### src/rtl/stream_demux.sv
// Registered 1-to-N stream demultiplexer with a one-entry holding register per channel.
// Optional per-channel transfer counters are built when STREAM_DEMUX_CNT_EN is defined.
module stream_demux #(
   parameter int unsigned WIDTH    = 8,
   parameter int unsigned CHANNELS = 4,
   parameter int unsigned SEL_W    = $clog2(CHANNELS),
   parameter int unsigned CNT_W    = 8
) (
   input  logic                      clk,
   input  logic                      rst,
   input  logic [WIDTH-1:0]          in_data,
   input  logic [SEL_W-1:0]          in_sel,
   input  logic                      in_valid,
   output logic                      in_ready,
   output logic [CHANNELS*WIDTH-1:0] out_data,
   output logic [CHANNELS-1:0]       out_valid,
   input  logic [CHANNELS-1:0]       out_ready,
`ifdef STREAM_DEMUX_CNT_EN
   output logic [CHANNELS*CNT_W-1:0] out_cnt,
`endif
   output logic                      err_sel
);

   typedef enum logic {
      EMPTY = 1'b0,
      FULL  = 1'b1
   } ch_state_t;

   logic                in_fire;
   logic                sel_oob;
   logic                sel_ready;
   logic [CHANNELS-1:0] hit;
   logic [CHANNELS-1:0] take;

   // Elaboration-time parameter sanity checks
   if (WIDTH < 1) begin : g_chk_width
      $error("stream_demux: WIDTH must be at least 1");
   end
   if (CHANNELS < 2 || CHANNELS > 16) begin : g_chk_channels
      $error("stream_demux: CHANNELS must be in 2..16");
   end
   if (CNT_W < 1) begin : g_chk_cnt_w
      $error("stream_demux: CNT_W must be at least 1");
   end

   // Out-of-range selects are always accepted and dropped
   assign sel_oob = (32'(in_sel) >= CHANNELS);

   always_comb begin
      sel_ready = 1'b1;
      for (int k = 0; k < int'(CHANNELS); k++) begin
         if (in_sel == SEL_W'(k)) begin
            sel_ready = !out_valid[k] || out_ready[k];
         end
      end
      in_ready = !rst && (sel_oob || sel_ready);
   end

   assign in_fire = in_valid && in_ready;
   assign take    = out_valid & out_ready;

   always_ff @(posedge clk) begin
      if (rst) begin
         err_sel <= 1'b0;
      end else if (in_fire && sel_oob) begin
         err_sel <= 1'b1;
      end
   end

   for (genvar k = 0; k < int'(CHANNELS); k++) begin : g_ch
      ch_state_t        state_q;
      ch_state_t        state_d;
      logic             load;
      logic             valid_k;
      logic [WIDTH-1:0] data_q;

      assign hit[k] = in_fire && (in_sel == SEL_W'(k));

      always_ff @(posedge clk) begin
         if (rst) begin
            state_q <= EMPTY;
         end else begin
            state_q <= state_d;
         end
      end

      // A reload while FULL is only possible when the consumer takes the old word
      always_comb begin
         state_d = state_q;
         load    = 1'b0;
         case (state_q)
            EMPTY: begin
               if (hit[k]) begin
                  state_d = FULL;
                  load    = 1'b1;
               end
            end
            FULL: begin
               if (hit[k]) begin
                  load = 1'b1;
               end else if (take[k]) begin
                  state_d = EMPTY;
               end
            end
            default: begin
               state_d = EMPTY;
            end
         endcase
      end

      always_comb begin
         valid_k = (state_q == FULL);
      end

      always_ff @(posedge clk) begin
         if (rst) begin
            data_q <= '0;
         end else if (load) begin
            data_q <= in_data;
         end
      end

      assign out_valid[k]                = valid_k;
      assign out_data[k*WIDTH +: WIDTH]  = data_q;

`ifdef STREAM_DEMUX_CNT_EN
      logic [CNT_W-1:0] cnt_q;

      always_ff @(posedge clk) begin
         if (rst) begin
            cnt_q <= '0;
         end else if (take[k]) begin
            cnt_q <= cnt_q + CNT_W'(1);
         end
      end

      assign out_cnt[k*CNT_W +: CNT_W] = cnt_q;
`endif
   end

endmodule
### config.mk
export PLATFORM = asap7
export DESIGN_NAME = stream_demux
export DESIGN_NICKNAME = d
export VERILOG_FILES = /design/src/rtl/stream_demux.sv
export SDC_FILE = /design/constraint.sdc
export NUM_CORES = 1
export LEC_CHECK = 0
export BUFFER_PORTS_ARGS = -buffer_cell BUFx2_ASAP7_75t_R
export CORE_AREA = 1 1 9.1 12.5
export CORNER = BC
export CTS_CLUSTER_DIAMETER = 25
export DETAILED_ROUTE_END_ITERATION = 16
export DIE_AREA = 0 0 10.1 13.5
export RECOVER_POWER = 100
export SLEW_MARGIN = 40
export SYNTH_ARGS = -nofsm -noshare
export SYNTH_HDL_FRONTEND = slang
export SYNTH_SLANG_ARGS = --single-unit
### constraint.sdc
# times in ps, capacitances in fF
create_clock -name clk -period 332 [get_ports clk]
set_input_delay 49.8 -clock clk [delete_from_list [all_inputs] [get_ports clk]]
set_output_delay 49.8 -clock clk [all_outputs]
set_load 0.5 [all_outputs]
==> metrics.md, run 1 <==
| Metric | Value |
|---|---|
| Count of cell types in the netlist | 20 |
| Maximum root-to-sink buffer count | 2 |
| Post-cts resize count | 0 |
| Number of global-route vias before repair | 1887 |
| Dpl cells | 319 |
| Syn avg cell area | 0.131 sq um |
| Cell taking the most area after synthesis | DFFHQNx1 |
| Antenna diodes | 0 |
| CP Capture Type | output port |
| Final setup viols | 0 |
| Largest fanout on the critical path | 22 |
| TritonRoute pass-1 iters | 2 |
| Slew headroom | 68.5% |
| Leak pwr | 0.0171 uW |
| Overall power | 324 uW |
| Syn Inst Count | 203 |
| Die Area | 136 sq um |
| Setup total negative slack | 0 ps |
| Net Count, Synth | 220 |
| Clock insertion delay at the later pin of the skew report | 41 ps |
| Via count | 1917 |
| H-tree levels | 2 |
| Via density per instance | 5.86 |
| Die Y | 13.5 um |
| Core Area | 91.2 sq um |
| Port Buffers | 53 |
| Iteration-0 DRC Markers | 47 |
| Number of synthesis warnings | 1 |
| M2 Use GR | 10.2% |
| Final-report hold violation count | 0 |
| Required @ worst endpoint | 282 ps |
| Detailed-placement wirelength estimate | 460 um |
| Area after DPL | 31.0 sq um |
| F_max | 4.22 GHz |
| Area grow syn2layout | 18.3% |
| Total GRT Usage | 5.34% |
| Worst hold slack | 31.3 ps |
| Post-Layout Inst Area | 31.4 sq um |
| Busiest grt layer | M3 |
| Outcome | finished, final reports clean |
| CTS Sinks | 36 |
| Clock root buffer master | BUFx4 |
| Placer Congestion | 0.517 |
| Initial Utilization | 29.1% |
| Worst-Margin Slew | 101 ps |
| Max cap viols | 0 |
| Storage element area | 10.5 sq um |
| Routed wire length | 581 um |
| Worst setup SP type | primary input |
| Crit share post-route | 71.4% |
| Worst Skew | 1.86 ps |
| CTS tree | built |
| GRT overflow | 0 |
| Final #Nets | 259 |
| Power Density | 10300 nW/um^2 |
| Die width | 10.1 um |
| Worst vdd ir | 2630 uV |
| Hold Crit Class | in2reg |
| M3 usage | 10.8% |
| Fill count | 460 |
| Final Slew Violations | 0 |
| Cts hold-fix bufs | 0 |
| Sequential fraction of the synthesis area | 39.6% |
| Post-CTS setup buffers | 0 |
| RSZ-0062 raised after global routing | no |
| Final std cells w/o fill | 327 |
| Share of layout cells above drive strength 1 | 36.2% |
| Largest net degree at the start of global routing | 24 |
| Yosys top cell area share | 39.6% |
| CTS Buf Count | 5 |
| FP Rows | 42 |
| Mapped cell area | 26.5 sq um |
| DRC Markers | 0 |
| Final ANT Viol Nets | 0 |
| Final min period | 237 ps |
| First-pass GRT wire length | 902 um |
| GR Util M4 | 2.06% |
| Clock Pin Slew Worst Setup and Hold Paths | 16 ps |
| Num ports | 55 |
| Avg WL per Cell | 1.78 um |
| Area contributors post-synth | DFFHQNx1 (40%), AOI221x1 (12%), INVx1 (7.6%), OA211x2 (7.0%), AND3x1 (5.9%) |
| Critical path class | in2out |
| Multi-input logic area | 11.5 sq um |
| Register bit count reported by yosys | 36 |
| CP arrival | 187 ps |
layer usage:
metal	vias to the layer above	wire length, um
M1	782	-
M2	991	207
M3	106	295
M4	38	38
M5	0	39
M6	0	0
M7	-	0
metrics by stage:
stage                     util (%)  setup WS [ps]
after floorplan                  -            150
after global placement        34.0           98.9
after detailed placement      34.0           96.0
after CTS                     34.8           95.8
after global routing          34.4           90.6
final                         34.4           94.8
power breakdown:
group / internal (uW) / leakage, uW / switching (uW)
Sequential: 171 / 0.00591 / 3.01
Combinational: 19.2 / 0.0107 / 26.1
Clock: 51.0 / 0.000554 / 53.4
registers in the layout (all words and copies together), names as in the netlist:
name / count
g_ch.state_q: 4
g_ch.data_q: 32
kinds of logic after synthesis:
logic type	after synthesis	synth area share (%)
buffers and inverters	70	15.4
AND/OR/NAND/NOR	60	23.8
AO/OA/AOI/OAI	36	21.0
flip-flops	36	39.6
other	1	0.165
path summary, 6_finish.rpt:
check | startpoint | to | slack [ps] | cells past startpoint
setup / recovery | in_sel[0] | in_ready | 95 | 5
hold / removal | out_ready[2] | g_ch[2].state_q | 31 | 3
setup reg to reg | g_ch[1].state_q | g_ch[1].data_q[0] | 184 | 3
hold reg to reg | g_ch[1].data_q[3] | g_ch[1].data_q[3] | 43 | 1
worst max-delay path, cell delays in order:
cell,delay [ps]
BUFx2,31
INVx1,36
OR3x1,30
AND5x2,22
BUFx2,13
cell usage after synthesis:
cell / count
AND5x2: 3
OA211x2: 16
NOR2x1: 4
BUFx2: 12
OR4x1: 8
INVx1: 46
AND3x1: 18
BUFx3: 7
INVx3: 1
AOI21x1: 2
OR5x1: 10
NAND2x2: 1
DFFHQNx1: 36
OR3x1: 11
TIELOx1: 1
OR2x2: 5
AOI221x1: 16
OA21x2: 2
INVx4: 1
BUFx6f: 3
layout make-up:
| type | count | share of cell area (%) |
|---|---|---|
| sequential | 36 | 33.4 |
| timing repair buffer | 54 | 12.6 |
| tap | 84 | 7.80 |
| multi-input combinational | 96 | 36.8 |
| inverter | 48 | 6.82 |
| tie | 1 | 0.139 |
| clock buffer | 8 | 2.46 |
cells in the final DEF, fill, tap and decap left out:
cell	synthesis	final
AND5x1	0	2
BUFx4f	0	1
BUFx4	0	5
AOI21x1	2	2
OA211x2	16	16
BUFx3	7	1
AOI221x1	16	16
OR2x2	5	5
INVx1	46	47
OR5x1	10	10
OR3x1	11	11
TIELOx1	1	1
INVx4	1	1
OR4x1	8	8
DFFHQNx1	36	36
NAND2x2	1	1
OA21x2	2	2
AND5x2	3	1
BUFx2	12	55
AND3x1	18	18
NOR2x1	4	4
Note: power is estimated with default switching activity, not from simulation.
==> inputs of run 2 (changes only) <==
==> constraint.sdc (replaced) <==
# times in ps, capacitances in fF
create_clock -name clk -period 244 [get_ports clk]
set_input_delay 36.6 -clock clk [delete_from_list [all_inputs] [get_ports clk]]
set_output_delay 36.6 -clock clk [all_outputs]
set_load 0.5 [all_outputs]
==> metrics.md, run 2 (synthesized netlist as in run 1, its figures left out) <==
| Metric | Value |
|---|---|
| GRT overflow | 0 |
| Number of global-route vias before repair | 1914 |
| Avg WL per Cell | 1.78 um |
| Max cap viols | 0 |
| Commonest non-fill, non-tap cells in the layout | BUFx2 (54), INVx1 (46), DFFHQNx1 (36), AND3x1 (18) |
| Final setup viols | 0 |
| M2 Wirelength | 214 um |
| Top flop regs | g_ch.data_q x32, g_ch.state_q x4 |
| Via density per instance | 5.86 |
| Die Area | 136 sq um |
| Placer Congestion | 0.502 |
| Clock Pin Slew Worst Setup and Hold Paths | 16 ps |
| H-tree levels | 2 |
| Largest net degree at the start of global routing | 24 |
| Clock root buffer master | BUFx4 |
| Commonest non-fill, non-tap cell in the layout | BUFx2 |
| Antenna diodes | 0 |
| M4 Routed Length | 37 um |
| Multi-input logic area | 11.5 sq um |
| Critical path class | reg2out |
| Routed wire length | 584 um |
| Storage element area | 10.5 sq um |
| Fill count | 484 |
| Initial Utilization | 29.1% |
| CTS Buf Count | 5 |
| Clock insertion delay at the later pin of the skew report | 41 ps |
| Share of layout cells above drive strength 1 | 36.9% |
| Power Density | 13900 nW/um^2 |
| Die Y | 13.5 um |
| CP arrival | 166 ps |
| Final Slew Violations | 0 |
| CTS Sinks | 36 |
| Final-report hold violation count | 0 |
| Total GRT Usage | 5.41% |
| Area after DPL | 31.2 sq um |
| RSZ-0062 raised after global routing | no |
| First-pass GRT wire length | 904 um |
| Cts hold-fix bufs | 0 |
| Maximum root-to-sink buffer count | 2 |
| Outcome | finished, final reports clean |
| Crit share post-route | 83.0% |
| Slew headroom | 80.5% |
| Iteration-0 DRC Markers | 56 |
| Final WS setup | 41.4 ps |
| Num ports | 55 |
| Die width | 10.1 um |
| Final min period | 203 ps |
| Worst setup SP type | flip-flop |
| Dpl cells | 321 |
| TritonRoute pass-1 iters | 3 |
| DRC Markers | 0 |
| Required @ worst endpoint | 207 ps |
| CTS tree | built |
| Final std cells w/o fill | 328 |
| Core Area | 91.2 sq um |
| DP Worst Slack | 50.2 ps |
| Top reg by flops | g_ch.data_q |
| Final #Nets | 261 |
| Max reg flops | 32 |
| M3 Wirelength | 291 um |
| Worst-Margin Slew | 62.5 ps |
| Final ANT Viol Nets | 0 |
| F_max | 4.94 GHz |
| Worst vdd ir | 2700 uV |
| Worst Skew | 2.36 ps |
| Leak pwr | 0.0173 uW |
| Largest fanout on the critical path | 3 |
| Detailed-placement wirelength estimate | 467 um |
| Post-Layout Inst Area | 31.6 sq um |
| Via count | 1922 |
| FP Rows | 42 |
| Setup total negative slack | 0 ps |
| Post-cts resize count | 0 |
| CP Capture Type | output port |
| Hold Crit Class | in2reg |
| Port Buffers | 53 |
| Area grow syn2layout | 19.0% |
| Post-CTS setup buffers | 0 |
## run 2: changes by cell type in the layout (fill, tap and decap cells not counted)
| cell | delta |
|---|---|
| INVx1 | -1 |
| INVx3 | +1 |
| BUFx3 | +1 |
| BUFx4f | +1 |
| BUFx2 | -1 |
## run 2: final cells by class
type / count / area share, %
clock buffers: 7 / 2.36
inverters: 48 / 6.88
multi-input cells: 96 / 36.6
flip-flops and latches: 36 / 33.3
well taps: 84 / 7.76
tie cells: 1 / 0.139
repair buffers: 56 / 13.0
## run 2: power by group
part / internal, uW / switching, uW / leakage (uW)
Clock: 68.8 / 71.2 / 0.000554
Sequential: 233 / 4.09 / 0.00591
Combinational: 26.7 / 35.8 / 0.0108
Total: 328 / 111 / 0.0173
## run 2: metrics by stage
step / power, uW / util, % / hold WS, ps
3_5_place_dp: 308 / 34.2 / 42.2
4_1_cts: 443 / 35.0 / 16.6
5_1_grt: 451 / 34.6 / 16.4
3_3_place_gp: 308 / 34.2 / 42.5
2_1_floorplan: 292 / - / 40.6
6_report: 440 / 34.6 / 17.6
## run 2: worst paths after layout
check	from	to	depth (start not counted)	slack, ps
setup / recovery	g_ch[1].state_q	in_ready	4	41
hold / removal	out_ready[1]	g_ch[1].state_q	3	18
setup reg to reg	g_ch[3].state_q	g_ch[3].data_q[1]	3	96
hold reg to reg	g_ch[2].data_q[7]	g_ch[2].data_q[7]	1	43
## run 2: routing by layer
layer	share of wire (%)	vias to the layer above	GRT usage, %
M1	-	785	-
M2	37	1001	10.3
M3	50	98	10.9
M4	6.3	38	2.03
M5	6.8	0	3.26
M6	0	0	0
M7	0	-	0
## run 2: worst max-delay path: stages, from the launching register on
cell and delay (ps):
DFFHQNx1 43, OR2x2 23, OR3x1 23, AND5x2 22, BUFx2 13
==> inputs of run 3 (changes only) <==
==> constraint.sdc (replaced) <==
# times in ps, capacitances in fF
create_clock -name clk -period 210 [get_ports clk]
set_input_delay 31.5 -clock clk [delete_from_list [all_inputs] [get_ports clk]]
set_output_delay 31.5 -clock clk [all_outputs]
set_load 0.5 [all_outputs]
==> metrics.md, run 3 (synthesized netlist as in run 1, its figures left out) <==
| Metric | Value |
|---|---|
| Outcome | finished, final reports clean |
| Final Slew Violations | 0 |
| Routed wire length | 582 um |
| M2 Use GR | 10.6% |
| Final min period | 197 ps |
| Top flop regs | g_ch.data_q x32, g_ch.state_q x4 |
| Worst Skew | 1.75 ps |
| Initial Utilization | 29.1% |
| Share of layout cells above drive strength 1 | 37.9% |
| Via density per instance | 5.86 |
| Number of global-route vias before repair | 1928 |
| Crit share post-route | 93.9% |
| Iteration-0 DRC Markers | 47 |
| CTS Sinks | 36 |
| Required @ worst endpoint | 179 ps |
| Clock Pin Slew Worst Setup and Hold Paths | 17 ps |
| GR Util M4 | 1.85% |
| Max reg flops | 32 |
| Maximum root-to-sink buffer count | 2 |
| Final ANT Viol Nets | 0 |
| Worst Min Path Start | rst |
| FP Rows | 42 |
| Total GRT Usage | 5.36% |
| Final #Nets | 264 |
| Worst R2R Start | g_ch[1].state_q |
| Worst setup SP type | flip-flop |
| CP cell instances | OR2x2, OR3x1, AND5x2, BUFx2 |
| Worst vdd ir | 5490 uV |
| Power Density | 17900 nW/um^2 |
| CP bufs+invs | 1 |
| Multi-input logic area | 11.5 sq um |
| Core Area | 91.2 sq um |
| DRC Markers | 0 |
| Largest fanout on the critical path | 3 |
| Reg2reg end | g_ch[1].data_q[0] |
| Max cap viols | 0 |
| CP arrival | 166 ps |
| F_max | 5.07 GHz |
| Leak pwr | 0.0179 uW |
| TritonRoute pass-1 iters | 3 |
| Placer Congestion | 0.508 |
| Detailed-placement wirelength estimate | 469 um |
| Storage element area | 10.5 sq um |
| Port Buffers | 53 |
| Num ports | 55 |
| M3 usage | 10.9% |
| Die width | 10.1 um |
| Clock root buffer master | BUFx4 |
| Cts hold-fix bufs | 0 |
| Post-cts resize count | 0 |
| GRT overflow | 0 |
| Clock insertion delay at the later pin of the skew report | 41 ps |
| First-pass GRT wire length | 917 um |
| Hold-critical path endpoint | g_ch[2].state_q |
| Die Y | 13.5 um |
| Busiest grt layer | M3 |
| Worst-Margin Slew | 63.3 ps |
| WHS Path Cells | 2 |
| Area grow syn2layout | 21.5% |
| Setup total negative slack | 0 ps |
| Reg2Reg Setup Slack | 63 ps |
| Commonest non-fill, non-tap cell in the layout | BUFx2 |
| Top reg by flops | g_ch.data_q |
| Critical path class | reg2out |
| CP max-delay cell | DFFHQNx1 |
| RSZ-0062 raised after global routing | no |
| Avg WL per Cell | 1.75 um |
| R2R depth | 3 |
| Antenna diodes | 0 |
| Cell family with most CP delay | simple AND/OR/NAND/NOR gates |
| Hold Crit Class | in2reg |
| Die Area | 136 sq um |
| CP Capture Type | output port |
| CTS Buf Count | 5 |
| Commonest non-fill, non-tap cells in the layout | BUFx2 (54), INVx1 (46), DFFHQNx1 (36), AND3x1 (18) |
| Slew headroom | 80.2% |
| H-tree levels | 2 |
| Post-CTS setup buffers | 0 |
| Final-report hold violation count | 0 |
| Via count | 1946 |
| Final setup viols | 0 |
| Final core occ | 35.3% |
| CP max stage delay | 44 ps |
| Fill count | 454 |
| Largest net degree at the start of global routing | 24 |
| CTS tree | built |
==> run 3: cell types whose count changed in the layout (fill, tap and decap cells not counted) <==
cell / before / now
BUFx24: 0 / 1
BUFx4f: 2 / 1
BUFx3: 2 / 6
==> run 3: through the flow <==
| stage | setup WS [ps] | hold WS [ps] | total power, uW | instance area, sq um | cells |
|---|---|---|---|---|---|
| after floorplan | 65.1 | 40.6 | 339 | 26.5 | 203 |
| after global placement | 42.7 | 42.7 | 360 | 31.4 | 324 |
| after detailed placement | 41.5 | 42.6 | 360 | 31.4 | 324 |
| after CTS | 11.4 | 1.85 | 583 | 32.6 | 332 |
| after global routing | 7.67 | 2.04 | 592 | 32.2 | 332 |
| final | 12.8 | 2.95 | 578 | 32.2 | 332 |
==> run 3: worst max-delay path by stage <==
stage                     from  endpoint  slack, ps  cells past startpoint
2_1_floorplan              rst  in_ready         65                      5
3_3_place_gp         in_sel[0]  in_ready         43                      5
3_5_place_dp         in_sel[0]  in_ready         41                      5
4_1_cts        g_ch[2].state_q  in_ready         11                      4
5_1_grt        g_ch[1].state_q  in_ready          8                      4
6_report       g_ch[1].state_q  in_ready         13                      4
==> run 3: cell type report <==
type / instances / share of cell area [%]
multi-input combinational: 96 / 35.8
sequential: 36 / 32.6
timing repair buffer: 59 / 13.6
tap: 84 / 7.60
inverter: 48 / 6.74
clock buffer: 8 / 3.53
tie: 1 / 0.136
==> run 3: power breakdown <==
group / internal (uW) / switching, uW / leakage, uW / total, uW
logic: 32.5 / 42.1 / 0.0110 / 74.6
clock network: 138 / 90.2 / 0.000968 / 228
registers: 270 / 4.79 / 0.00591 / 275
total: 440 / 137 / 0.0179 / 578
==> run 3: layer usage <==
| layer | wire length [um] | vias up |
|---|---|---|
| M1 | - | 792 |
| M2 | 211 | 1020 |
| M3 | 293 | 98 |
| M4 | 39 | 36 |
| M5 | 37 | 0 |
| M6 | 0 | 0 |
| M7 | 0 | - |
